==> config.mk <==
export PLATFORM = ihp-sg13g2
export DESIGN_NAME = alu_issue_ctrl
export DESIGN_NICKNAME = d
export VERILOG_FILES = /design/src/rtl/alu_pkg.sv /design/src/rtl/alu_issue_timer.sv /design/src/rtl/alu_issue_ctrl.sv
export SDC_FILE = /design/constraint.sdc
export NUM_CORES = 1
export LEC_CHECK = 0
export BUFFER_PORTS_ARGS = -buffer_cell sg13g2_buf_1
export CORE_MARGIN = 20
export CORE_UTILIZATION = 55
export CTS_CLUSTER_DIAMETER = 100
export CTS_CLUSTER_SIZE = 7
export DETAILED_ROUTE_END_ITERATION = 8
export GPL_TIMING_DRIVEN = 0
export PLACE_DENSITY = 0.87
export SETUP_SLACK_MARGIN = 0.3
export SLEW_MARGIN = 30
export SYNTH_ARGS = -nofsm -noshare
export SYNTH_HDL_FRONTEND = slang
export SYNTH_SLANG_ARGS = --single-unit
==> constraint.sdc <==
create_clock -name clk -period 2.6 [get_ports clk]
set_input_delay 0.39 -clock clk [delete_from_list [all_inputs] [get_ports clk]]
set_output_delay 0.39 -clock clk [all_outputs]
set_load 0.1 [all_outputs]
==> src/rtl/alu_pkg.sv <==
// Shared opcode and FSM state definitions for the ALU issue controller.
package alu_pkg;

    localparam logic [3:0] OP_ADD     = 4'd0;
    localparam logic [3:0] OP_SUB     = 4'd1;
    localparam logic [3:0] OP_MUL     = 4'd2;
    localparam logic [3:0] OP_DIV     = 4'd3;
    localparam logic [3:0] OP_MOD     = 4'd4;
    localparam logic [3:0] OP_LSR     = 4'd5;
    localparam logic [3:0] OP_LSL     = 4'd6;
    localparam logic [3:0] OP_RSR     = 4'd7;
    localparam logic [3:0] OP_RSL     = 4'd8;
    localparam logic [3:0] OP_AND     = 4'd9;
    localparam logic [3:0] OP_OR      = 4'd10;
    localparam logic [3:0] OP_XOR     = 4'd11;
    localparam logic [3:0] OP_NOT     = 4'd12;
    localparam logic [3:0] OP_CMP     = 4'd13;
    localparam logic [3:0] OP_TST     = 4'd14;
    localparam logic [3:0] OP_ILLEGAL = 4'd15;

    typedef enum logic [1:0] {
        ST_IDLE   = 2'd0,
        ST_LAUNCH = 2'd1,
        ST_WAIT   = 2'd2,
        ST_RESP   = 2'd3
    } state_e;

endpackage

==> src/rtl/alu_issue_timer.sv <==
// WAIT-phase cycle counter: saturating CW-bit count with a timeout-hit flag.
module alu_issue_timer #(
    parameter int unsigned CW      = 8,
    parameter int unsigned TIMEOUT = 64
) (
    input  logic          clk,
    input  logic          rst,
    input  logic          clear,
    input  logic          enable,
    output logic [CW-1:0] cycles_c,
    output logic          hit_c
);

    logic [CW-1:0] count_q;
    logic [CW-1:0] count_d;

    // cycles_c is the count including the current cycle, held at all-ones once saturated
    always_comb begin
        cycles_c = (count_q == {CW{1'b1}}) ? count_q : count_q + CW'(1);
        count_d  = count_q;
        if (clear) begin
            count_d = '0;
        end else if (enable) begin
            count_d = cycles_c;
        end
    end

    assign hit_c = (count_q == CW'(TIMEOUT - 1));

    always_ff @(posedge clk) begin
        if (rst) begin
            count_q <= '0;
        end else begin
            count_q <= count_d;
        end
    end

endmodule

==> src/rtl/alu_issue_ctrl.sv <==
// Issue stage in front of the ALU Control_Unit: accept op, launch, wait for finish
// (or time out), then hold the response until it is consumed.
module alu_issue_ctrl
    import alu_pkg::*;
#(
    parameter int unsigned W       = 16,
    parameter int unsigned OPW     = 4,
    parameter int unsigned TIMEOUT = 64,
    parameter int unsigned CW      = 8
) (
    input  logic           clk,
    input  logic           rst,
    input  logic           req_valid,
    output logic           req_ready,
    input  logic [OPW-1:0] req_op,
    input  logic [W-1:0]   req_a,
    input  logic [W-1:0]   req_b,
    output logic [OPW-1:0] cu_s,
    output logic           cu_start,
    input  logic           cu_finish,
    output logic [W-1:0]   alu_opa,
    output logic [W-1:0]   alu_opb,
    input  logic [W-1:0]   alu_result,
    output logic           rsp_valid,
    input  logic           rsp_ready,
    output logic [W-1:0]   rsp_data,
    output logic           rsp_err,
    output logic [CW-1:0]  rsp_cycles,
    output logic           busy
);

    state_e         state_q, state_d;
    logic [OPW-1:0] cu_s_q, cu_s_d;
    logic [W-1:0]   alu_opa_q, alu_opa_d;
    logic [W-1:0]   alu_opb_q, alu_opb_d;
    logic           cu_start_q, cu_start_d;
    logic           rsp_valid_q, rsp_valid_d;
    logic [W-1:0]   rsp_data_q, rsp_data_d;
    logic           rsp_err_q, rsp_err_d;
    logic [CW-1:0]  rsp_cycles_q, rsp_cycles_d;
    logic           busy_q, busy_d;
    logic [CW-1:0]  timer_cycles_c;
    logic           timer_hit_c;

    alu_issue_timer #(
        .CW      (CW),
        .TIMEOUT (TIMEOUT)
    ) u_timer (
        .clk      (clk),
        .rst      (rst),
        .clear    (state_q == ST_LAUNCH),
        .enable   (state_q == ST_WAIT),
        .cycles_c (timer_cycles_c),
        .hit_c    (timer_hit_c)
    );

    // Next-state and registered-output logic
    always_comb begin
        state_d      = state_q;
        cu_s_d       = cu_s_q;
        alu_opa_d    = alu_opa_q;
        alu_opb_d    = alu_opb_q;
        rsp_data_d   = rsp_data_q;
        rsp_err_d    = rsp_err_q;
        rsp_cycles_d = rsp_cycles_q;

        case (state_q)
            ST_IDLE: begin
                if (req_valid) begin
                    if (req_op == OPW'(OP_ILLEGAL)) begin
                        state_d      = ST_RESP;
                        rsp_data_d   = '0;
                        rsp_err_d    = 1'b1;
                        rsp_cycles_d = '0;
                    end else begin
                        state_d   = ST_LAUNCH;
                        cu_s_d    = req_op;
                        alu_opa_d = req_a;
                        alu_opb_d = req_b;
                    end
                end
            end
            ST_LAUNCH: state_d = ST_WAIT;
            ST_WAIT: begin
                // finish takes priority over a timeout landing in the same cycle
                if (cu_finish) begin
                    state_d      = ST_RESP;
                    rsp_data_d   = alu_result;
                    rsp_err_d    = 1'b0;
                    rsp_cycles_d = timer_cycles_c;
                end else if (timer_hit_c) begin
                    state_d      = ST_RESP;
                    rsp_data_d   = '0;
                    rsp_err_d    = 1'b1;
                    rsp_cycles_d = timer_cycles_c;
                end
            end
            ST_RESP: begin
                if (rsp_ready) begin
                    state_d = ST_IDLE;
                end
            end
            default: state_d = ST_IDLE;
        endcase

        if ((state_d == ST_IDLE) || (state_d == ST_RESP)) begin
            cu_s_d    = '0;
            alu_opa_d = '0;
            alu_opb_d = '0;
        end

        cu_start_d  = (state_d == ST_LAUNCH);
        rsp_valid_d = (state_d == ST_RESP);
        busy_d      = (state_d != ST_IDLE);
    end

    always_ff @(posedge clk) begin
        if (rst) begin
            state_q      <= ST_IDLE;
            cu_s_q       <= '0;
            alu_opa_q    <= '0;
            alu_opb_q    <= '0;
            cu_start_q   <= 1'b0;
            rsp_valid_q  <= 1'b0;
            rsp_data_q   <= '0;
            rsp_err_q    <= 1'b0;
            rsp_cycles_q <= '0;
            busy_q       <= 1'b0;
        end else begin
            state_q      <= state_d;
            cu_s_q       <= cu_s_d;
            alu_opa_q    <= alu_opa_d;
            alu_opb_q    <= alu_opb_d;
            cu_start_q   <= cu_start_d;
            rsp_valid_q  <= rsp_valid_d;
            rsp_data_q   <= rsp_data_d;
            rsp_err_q    <= rsp_err_d;
            rsp_cycles_q <= rsp_cycles_d;
            busy_q       <= busy_d;
        end
    end

    assign req_ready  = ~rst & (state_q == ST_IDLE);
    assign cu_s       = cu_s_q;
    assign alu_opa    = alu_opa_q;
    assign alu_opb    = alu_opb_q;
    assign cu_start   = cu_start_q;
    assign rsp_valid  = rsp_valid_q;
    assign rsp_data   = rsp_data_q;
    assign rsp_err    = rsp_err_q;
    assign rsp_cycles = rsp_cycles_q;
    assign busy       = busy_q;

endmodule

==> results of run 1 <==
## synth_stat cells, drive strengths merged
cell type	number	share of area, %
nand4	3	0.53
a21oi	13	1.9
nor4	5	1.1
nand3	42	6.2
a221oi	1	0.23
inv	18	1.6
nor2	19	2.2
nor2b	7	1.1
a22oi	16	2.8
or2	5	0.73
and4	1	0.23
and2	4	0.59
nand2b	8	1.3
dfrbpq	74	59
nand3b	1	0.21
nor3	12	2.0
o21ai	39	5.7
tiehi	1	0.12
buf	22	5.8
xnor2	1	0.23
or3	1	0.21
nand2	50	5.9
mux2	3	0.88
## kinds of logic after synthesis
family,Yosys count,synth area share (%)
AO/OA/AOI/OAI,69,10.7
XOR/XNOR,1,0.234
buffers and inverters,40,7.42
flip-flops,74,58.6
multiplexers,3,0.879
other,1,0.117
AND/OR/NAND/NOR,158,22.1
## report_power, final
part | switching, mW | internal [mW]
Clock | 0.306 | 0.470
Sequential | 0.0176 | 1.61
Combinational | 0.318 | 0.113
Total | 0.642 | 2.19
## state kept, by name, indices dropped and copies added, names as in the netlist
name             cells
alu_opa             16
rsp_err              1
busy                 1
alu_opb             16
rsp_cycles           8
rsp_data            16
u_timer.count_q      8
cu_s                 4
state_q              2
rsp_valid            1
cu_start             1
## per-layer routing
layer / GRT usage (%) / part of all wire (%) / vias to the layer above
Metal1: - / - / 1642
Metal4: 0 / 1.4 / 2
Metal2: 23.8 / 57 / 1352
Metal3: 13.1 / 42 / 51
Metal5: 0 / 0.16 / -
## through the flow
stage               power, mW  instances  worst slack [ps]
floorplan                1.97        419               917
global placement         2.05        539               978
detailed placement       2.07        559               568
CTS                      2.85        582               807
global route             2.92        582               656
finish                   2.84        582               808
## area by class of cell
cell class	instances	area [um^2]	share of cell area, %
flip-flops and latches	74	3630	44.4
repair buffers	140	1020	12.4
inverters	18	98.0	1.20
clock buffers	17	392	4.80
multi-input cells	231	2100	25.7
plain buffers	22	361	4.42
clock inverters	6	32.7	0.400
tie cells	74	537	6.58
## critical path, cell delays in order (launching register included)
cell	delay, ps
dfrbpq_1	220
or2_1	120
buf_4	90
or3_1	200
a221oi_1	170
buf_4	140
buf_1	210
buf_8	140
buf_1	170
nand3_1	120
o21ai_1	70
## final timing paths
kind | from | endpoint | slack (ps) | depth (start not counted)
worst max register to register | state_q[0]$_SDFF_PP0_ | alu_opb[6]$_SDFFE_PP0P_ | 810 | 10
worst max-delay path | state_q[0]$_SDFF_PP0_ | alu_opb[6]$_SDFFE_PP0P_ | 810 | 10
worst min-delay path | req_b[2] | alu_opb[2]$_SDFFE_PP0P_ | 230 | 3
worst min register to register | alu_opb[5]$_SDFFE_PP0P_ | alu_opb[5]$_SDFFE_PP0P_ | 290 | 2
==> impl_metrics.csv, run 1 <==
group,metric,value,unit
global_route,grt_max_degree,17,
cts,hold_buffers,0,
drt,vias,3047,
cts,clk_pin_slew,30,ps
cts,h-tree-depth,4,
power_and_ir_drop,ir_drop,5540,uV
global_route,track_usage,8.89,%
die,start_util,57.4,%
global_route,grt_pass1_wl,21.2,mm
cells_and_area,layout_common_cells,"145 x buf_1, 74 x dfrbpq_1, 74 x tiehi, 50 x nand2_1, 42 x nand3_1",
cells_and_area,finish.utilization,75.7,%
setup_path,critPathMaxFanout,8,
sta,tns,0,ps
sta,drv_fanout,1,
cts,cts_buffers,17,
sta,fin_worst_skew,3.71,ps
logic_synthesis,ys.warnings.count,1,
placement,io_buffers,120,
run_status,violations,"fanout limit",
setup_path,cp-end-kind,"flip-flop",
sta,finalSetupViolations,0,
drt,wl_metal2,7.71,mm
setup_path,cp-start-kind,"flip-flop",
cells_and_area,areaGrowthSynthToFinish,31.8,%
cts,clkLatencyLatePin,330,ps
sta,fin_crit_sh,68.9,%
cts,cts.repair.resized,0,
placement,finalWeightedCongestion,0.560,
cells_and_area,diodes,0,
cells_and_area,fillers,468,
drt,drc_errors,0,
logic_synthesis,syn_inst,346,
sta,grt_setup_unrepaired,"no",
sta,max_freq,558,MHz
placement,placedInstanceArea,0.00774,mm^2
power_and_ir_drop,leakage,213,nW
cts,root_buffer,"buf_4",
logic_synthesis,syn_avg_cell_area,17.9,um^2
die,row_count,27,
cells_and_area,fin_nets,635,
run_status,outcome,"finished with violations",
drt,drt_iter0_markers,195,
drt,drt-pass1-iter-count,4,
logic_synthesis,syn-cell-area,0.00619,mm^2
drt,wl_metal4,192,um
logic_synthesis,synth_seq_cells,74,
drt,vias_per_cell,5.24,
cells_and_area,postLayoutCellArea,0.00816,mm^2
die,die_w,146,um
drt,wl_metal3,5.72,mm
die,io_pins,122,
hold_path,hold_class,"input pin to flip-flop",
global_route,grt_antenna_before_repair,0,
sta,final-hold-violation-count,0,
logic_synthesis,ys_types,30,
sta,final.min_clock_period,1790,ps
sta,drv_slew,0,
global_route,gr-total-overflow,0,
cts,clockBufferDepth,2,
drt,wl_per_cell,23.5,um
die,taps,0,
placement,dp_hpwl,11.3,mm
cells_and_area,mostFrequentLayoutCell,"buf_1",
sta,slew_headroom,82.3,%
cts,cts_setup_buffers,0,
die,die_h,146,um
power_and_ir_drop,cellPowerDensity,347,mW/mm^2
job,drv_cap,0,
global_route,grt_pass1_vias,3169,
logic_synthesis,synth.yosys.seq_area_share,58.6,%
die,design.core.area,0.0108,mm^2
setup_path,cp.arrival,1980,ps
setup_path,worstSetupPathType,"flip-flop to flip-flop",
die,fp.dieArea,0.0213,mm^2
cells_and_area,drive_above_1_share,6.70,%
sta,tightest_slew,445,ps
cts,tritoncts,"built",
drt,wl,13.7,mm
drt,antenna_left,0,
cts,clock_sinks,74,
setup_path,crit_required,2780,ps
sta,timing.hold.ws,227,ps
No activity file was read; power rests on OpenSTA's default activity.
==> run 2: changes to the inputs <==
--- a/config.mk
+++ b/config.mk
@@ -5,14 +5,15 @@
 export SDC_FILE = /design/constraint.sdc
 export NUM_CORES = 1
 export LEC_CHECK = 0
+export ABC_AREA = 1
 export BUFFER_PORTS_ARGS = -buffer_cell sg13g2_buf_1
 export CORE_MARGIN = 20
-export CORE_UTILIZATION = 55
+export CORE_UTILIZATION = 47
 export CTS_CLUSTER_DIAMETER = 100
 export CTS_CLUSTER_SIZE = 7
 export DETAILED_ROUTE_END_ITERATION = 8
 export GPL_TIMING_DRIVEN = 0
-export PLACE_DENSITY = 0.87
+export PLACE_DENSITY = 0.78
 export SETUP_SLACK_MARGIN = 0.3
 export SLEW_MARGIN = 30
 export SYNTH_ARGS = -nofsm -noshare
==> constraint.sdc (replaced) <==
create_clock -name clk -period 1.6 [get_ports clk]
set_input_delay 0.24 -clock clk [delete_from_list [all_inputs] [get_ports clk]]
set_output_delay 0.24 -clock clk [all_outputs]
set_load 0.1 [all_outputs]
==> run 2 against run 1 <==
Against the previous run:
- the flow still finishes with violations (fanout limit)
- die area grew 14%
- via count grew 13%
- critical endpoint is now rsp_cycles[5]$_SDFFE_PP0P_
- first-iteration DRC count shrank 13%
- non-clock buffer count grew 39
- sequential power grew 66%
- setup slack lost 580 ps
- worst hold slack lost 140 ps
==> impl_metrics.csv, run 2 <==
group,metric,value,unit
power_and_ir_drop,ir_drop,8100,uV
drt,drc_errors,0,
cells_and_area,finish.utilization,76.5,%
global_route,grt_pass1_wl,23.0,mm
drt,wl_metal4,496,um
run_status,violations,"fanout limit",
sta,finalSetupViolations,0,
sta,fin_worst_skew,4.28,ps
cells_and_area,drive_above_1_share,24.9,%
global_route,grt_pass1_vias,3375,
cts,h-tree-depth,4,
drt,drt_iter0_markers,169,
cts,clkLatencyLatePin,330,ps
cts,tritoncts,"built",
sta,drv_fanout,1,
job,drv_cap,0,
logic_synthesis,synth_seq_cells,74,
sta,tightest_slew,447,ps
drt,vias,3433,
placement,finalWeightedCongestion,0.555,
cts,hold_buffers,0,
logic_synthesis,synth.yosys.seq_area_share,57.3,%
setup_path,cp-start-kind,"flip-flop",
cts,clockBufferDepth,2,
global_route,track_usage,8.49,%
run_status,outcome,"finished with violations",
die,row_count,29,
sta,max_freq,729,MHz
power_and_ir_drop,cellPowerDensity,546,mW/mm^2
die,die_h,156,um
die,die_w,156,um
drt,wl_metal3,6.95,mm
cells_and_area,stdcell_count,639,
placement,dp.cells,583,
placement,dp_hpwl,11.2,mm
sta,drv_slew,0,
logic_synthesis,synth-main-ff-cell,"dfrbpq_1",
sta,final.min_clock_period,1370,ps
sta,final-hold-violation-count,0,
cts,root_buffer,"buf_4",
logic_synthesis,synth.most_common_cell,"dfrbpq_1",
placement,io_buffers,121,
setup_path,worstSetupPathType,"flip-flop to flip-flop",
cells_and_area,areaGrowthSynthToFinish,53.4,%
power_and_ir_drop,leakage,268,nW
sta,slew_headroom,82.2,%
drt,vias_per_cell,5.37,
drt,wl_per_cell,25.2,um
cts,clock_sinks,74,
cells_and_area,mostFrequentLayoutCell,"buf_1",
logic_synthesis,syn-cell-area,0.00632,mm^2
die,fp.dieArea,0.0243,mm^2
logic_synthesis,ys.warnings.count,1,
drt,wl,16.1,mm
setup_path,cp.arrival,1580,ps
die,design.core.area,0.0127,mm^2
drt,antenna_left,0,
logic_synthesis,ys_top_cells_by_count,"74 x dfrbpq_1, 65 x a21oi_1, 59 x nand2_1",
cells_and_area,diodes,0,
logic_synthesis,syn_avg_cell_area,17.3,um^2
cells_and_area,layout_common_cells,"157 x buf_1, 74 x tiehi, 70 x dfrbpq_1, 44 x a21oi_1, 42 x nand2_1",
global_route,grt_max_degree,17,
logic_synthesis,yosysTopAreaCell,"dfrbpq_1",
die,taps,0,
cells_and_area,fin_nets,692,
hold_path,hold_class,"input pin to flip-flop",
setup_path,critPathMaxFanout,8,
logic_synthesis,ys_types,26,
global_route,grt_antenna_before_repair,0,
cts,clk_pin_slew,30,ps
logic_synthesis,syn_inst,366,
global_route,gr-total-overflow,0,
drt,wl_metal2,8.66,mm
sta,grt_setup_unrepaired,"yes",
die,io_pins,122,
setup_path,cp-end-kind,"flip-flop",
logic_synthesis,synthTopCellsByArea,"dfrbpq_1 57%, a21oi_1 9.3%, nand2_1 6.8%",
setup_path,crit_required,1810,ps
die,start_util,49.9,%
cts,cts_buffers,17,
logic_synthesis,synth.top_cell.area_share,57.3,%
drt,drt-pass1-iter-count,4,
sta,fin_crit_sh,85.7,%
==> run 2: repair_timing <==
item	4_1_cts	5_1_grt
pin swaps	16	27
endpoints found under the setup margin	63	68
resized for setup	96	62
setup buffers	20	12
==> run 2: kinds of logic after synthesis <==
group | count (synthesis) | share of synthesized area (%)
xor+xnor | 3 | 0.688
simple gates | 173 | 23.4
other cells | 1 | 0.115
compound gates | 79 | 11.4
buf+inv | 36 | 7.11
flops | 74 | 57.3
==> run 2: worst max-delay path, cell delays in order, from the launching register on <==
cell,delay [ps]
dfrbpq_2,190
inv_2,40
nand2_2,70
buf_8,90
buf_16,70
nor2_2,40
nand4_1,170
nand3b_1,120
buf_8,100
buf_16,70
inv_16,30
buf_16,70
buf_16,70
a21oi_2,80
nor2_2,40
==> run 2: stage by stage <==
stage	setup slack, ps	cell area, um^2	setup TNS (ps)	power (mW)	hold WS [ps]
after floorplan	483	6860	0	3.47	281
after global placement	308	7740	0	3.63	286
after detailed placement	-325	7910	-10810	3.69	289
after CTS	248	9220	0	5.19	73.8
after global routing	159	9700	0	5.47	65.8
final	228	9700	0	5.30	88.3
==> run 2: worst paths after layout <==
check,slack [ps],start,depth (start not counted),end
worst min-delay path,90,alu_result[1],3,rsp_data[1]$_SDFFE_PP0P_
worst min register to register,300,rsp_data[9]$_SDFFE_PP0P_,2,rsp_data[9]$_SDFFE_PP0P_
worst max register to register,230,state_q[0]$_SDFF_PP0_,14,rsp_cycles[5]$_SDFFE_PP0P_
worst max-delay path,230,state_q[0]$_SDFF_PP0_,14,rsp_cycles[5]$_SDFFE_PP0P_
==> run 2: area by class of cell <==
class                      count  area [um^2]
buffer                        24          501
clock buffer                  17          392
clock inverter                 6         32.7
fill                         512         2980
inverter                      12         99.8
multi-input combinational    255         2670
sequential                    74         3630
tie                           74          537
timing repair buffer         177         1840
==> run 2: report_power, final <==
part	switching (mW)	internal [mW]
combinational	0.829	0.501
clock	0.496	0.763
sequential	0.0412	2.67
==> run 2: layer usage <==
layer | GRT usage [%] | share of wire (%) | vias up
Metal5 | 0 | 0.031 | -
Metal4 | 0.0380 | 3.1 | 2
Metal3 | 13.1 | 43 | 112
Metal2 | 21.9 | 54 | 1571
Metal1 | - | - | 1748
==> run 3: changes to the inputs <==
--- a/config.mk
+++ b/config.mk
@@ -8,12 +8,12 @@
 export ABC_AREA = 1
 export BUFFER_PORTS_ARGS = -buffer_cell sg13g2_buf_1
 export CORE_MARGIN = 20
-export CORE_UTILIZATION = 47
+export CORE_UTILIZATION = 52
 export CTS_CLUSTER_DIAMETER = 100
 export CTS_CLUSTER_SIZE = 7
 export DETAILED_ROUTE_END_ITERATION = 8
 export GPL_TIMING_DRIVEN = 0
-export PLACE_DENSITY = 0.78
+export PLACE_DENSITY = 0.82
 export SETUP_SLACK_MARGIN = 0.3
 export SLEW_MARGIN = 30
 export SYNTH_ARGS = -nofsm -noshare
==> constraint.sdc (replaced) <==
create_clock -name clk -period 1.4 [get_ports clk]
set_input_delay 0.21 -clock clk [delete_from_list [all_inputs] [get_ports clk]]
set_output_delay 0.21 -clock clk [all_outputs]
set_load 0.1 [all_outputs]
==> run 3 against run 2 <==
Against the previous run:
- the run still ends with fanout limit unresolved
- clock-buffer cell count unchanged
- cell count up 1.9%
- flip-flop and latch count unchanged
- utilization up 13 points
- via count grew 8.2%
- clock skew rose by 3.6 ps
- die area decreased by 7.2%
- combinational power rose by 32%
- sequential share of layout area is 2.4 points lower
- global-route usage up 1.8 points
- critical path type unchanged
- largest cell class unchanged
- largest power group unchanged
- highest routed layer is now Metal4
==> impl_metrics.csv, run 3 (synthesis results as in run 2) <==
group,metric,value,unit
die,io_pins,122,
hold_path,hold_class,"input pin to flip-flop",
die,taps,0,
setup_path,regToRegStartpoint,"state_q[0]$_SDFF_PP0_",
sta,fin_worst_skew,7.92,ps
cells_and_area,mostFrequentLayoutCell,"buf_1",
setup_path,cp-start-kind,"flip-flop",
die,die_w,150,um
run_status,outcome,"finished with violations",
sta,max_freq,723,MHz
global_route,grt_max_degree,17,
global_route,gr-total-overflow,0,
sta,timing.hold.ws,40.2,ps
cells_and_area,diodes,0,
global_route,grt_pass1_wl,25.1,mm
setup_path,cp-end-kind,"flip-flop",
setup_path,slowest_delay,200,ps
cells_and_area,layout_common_cells,"94 x buf_1, 75 x buf_2, 74 x tiehi, 69 x dfrbpq_1",
global_route,grt_pass1_vias,3521,
power_and_ir_drop,leakage,197,nW
placement,dp_hpwl,11.0,mm
setup_path,cp_top_family,"simple AND/OR/NAND/NOR gates",
drt,drt-pass1-iter-count,5,
setup_path,reg2reg_to,"alu_opb[9]$_SDFFE_PP0P_",
cts,clockBufferDepth,2,
drt,wl_per_cell,29.4,um
cts,h-tree-depth,4,
drt,drc_errors,0,
sta,grt_setup_unrepaired,"yes",
setup_path,crit_path_cell_trace,"inv_4 > nand2_2 > buf_8 > buf_16 > nor2_2 > nand4_1 > nand4_1 > nand2_2 > buf_8 > buf_16 > buf_8 > buf_16 > nor3_2",
cts,clock_sinks,74,
setup_path,r2r_cells,13,
sta,timing.final.ws_setup,17.0,ps
drt,wl_metal3,7.85,mm
drt,drt_iter0_markers,255,
cells_and_area,areaGrowthSynthToFinish,63.8,%
cells_and_area,stdcell_count,651,
sta,tightest_slew,421,ps
hold_path,min_to,"rsp_data[1]$_SDFFE_PP0P_",
cts,clk_pin_slew,30,ps
drt,vias,3714,
drt,antenna_left,0,
sta,finalSetupViolations,0,
cells_and_area,fin_nets,704,
cts,tritoncts,"built",
die,row_count,28,
drt,wl_metal4,937,um
setup_path,critPathMaxFanout,8,
drt,wl_metal2,10.3,mm
die,fp.dieArea,0.0226,mm^2
placement,placedInstanceArea,0.00791,mm^2
cts,clkLatencyLatePin,340,ps
cells_and_area,postLayoutCellArea,0.0104,mm^2
sta,fin_crit_sh,98.8,%
hold_path,hold_depth,3,
cts,hold_buffers,0,
cells_and_area,drive_above_1_share,40.6,%
global_route,grt_antenna_before_repair,0,
placement,finalWeightedCongestion,0.552,
power_and_ir_drop,fin_total_pwr,6.35,mW
die,design.core.area,0.0116,mm^2
hold_path,min_from,"alu_result[1]",
sta,slew_headroom,83.2,%
cells_and_area,fillers,294,
die,die_h,150,um
power_and_ir_drop,ir_drop,16300,uV
sta,final.min_clock_period,1380,ps
cts,cts_buffers,17,
power_and_ir_drop,cellPowerDensity,613,mW/mm^2
setup_path,slowest_stage,"dfrbpq_2",
die,start_util,54.4,%
sta,tns,0,ps
setup_path,crit_required,1600,ps
setup_path,worstSetupPathType,"flip-flop to flip-flop",
drt,wl,19.1,mm
placement,dp.cells,584,
global_route,track_usage,10.3,%
placement,pre_cts_ws,-448,ps
cells_and_area,finish.utilization,89.1,%
drt,vias_per_cell,5.71,
setup_path,reg2reg_slack,20,ps
setup_path,cp.arrival,1580,ps
placement,io_buffers,121,
job,drv_cap,0,
run_status,violations,"fanout limit",
cts,root_buffer,"buf_4",
sta,drv_fanout,1,
sta,drv_slew,0,
sta,final-hold-violation-count,0,
setup_path,cp.buffers_inverters,7,
-- run 3: cell type report --
cell class / instances / area [um^2] / area share (%)
plain buffers: 24 / 586 / 5.66
repair buffers: 189 / 2280 / 22.0
multi-input cells: 255 / 2790 / 27.0
clock buffers: 17 / 392 / 3.78
flip-flops and latches: 74 / 3630 / 35.1
inverters: 12 / 107 / 1.03
tie cells: 74 / 537 / 5.18
clock inverters: 6 / 32.7 / 0.315
-- run 3: where the power goes --
part	switching (mW)	internal [mW]
clock network	0.619	0.875
logic	1.03	0.731
registers	0.0551	3.05
-- run 3: worst max path at each step --
stage                                from                    endpoint  slack (ps)  depth (start not counted)
floorplan           state_q[0]$_SDFF_PP0_    rsp_data[4]$_SDFFE_PP0P_         290                         11
global placement    state_q[0]$_SDFF_PP0_  rsp_cycles[5]$_SDFFE_PP0P_         170                         11
detailed placement  state_q[0]$_SDFF_PP0_    alu_opa[10]$_SDFFE_PP0P_        -450                         13
CTS                 state_q[0]$_SDFF_PP0_  rsp_cycles[4]$_SDFFE_PP0P_          80                         14
global route        state_q[0]$_SDFF_PP0_    alu_opa[13]$_SDFFE_PP0P_         -50                         12
finish              state_q[0]$_SDFF_PP0_     alu_opb[9]$_SDFFE_PP0P_          20                         13
-- run 3: metal layers --
layer / part of all wire [%] / global-route usage [%] / vias to the layer above
Metal5: 0 / 0 / -
Metal4: 4.9 / 0.312 / 0
Metal3: 41 / 15.2 / 159
Metal2: 54 / 27.1 / 1784
Metal1: - / - / 1771
-- run 3: what timing repair did --
item / CTS / global route
endpoints found under the setup margin: 95 / 115
cloned: 0 / 0
pin swaps: 40 / 29
setup buffers: 32 / 12
resized for setup: 182 / 98
-- run 3: worst register-to-register path: stages (launching register included) --
cell and delay [ps]:
dfrbpq_2 200, inv_4 30, nand2_2 60, buf_8 90
buf_16 70, nor2_2 50, nand4_1 170, nand4_1 90
nand2_2 70, buf_8 90, buf_16 80, buf_8 80
buf_16 80, nor3_2 90
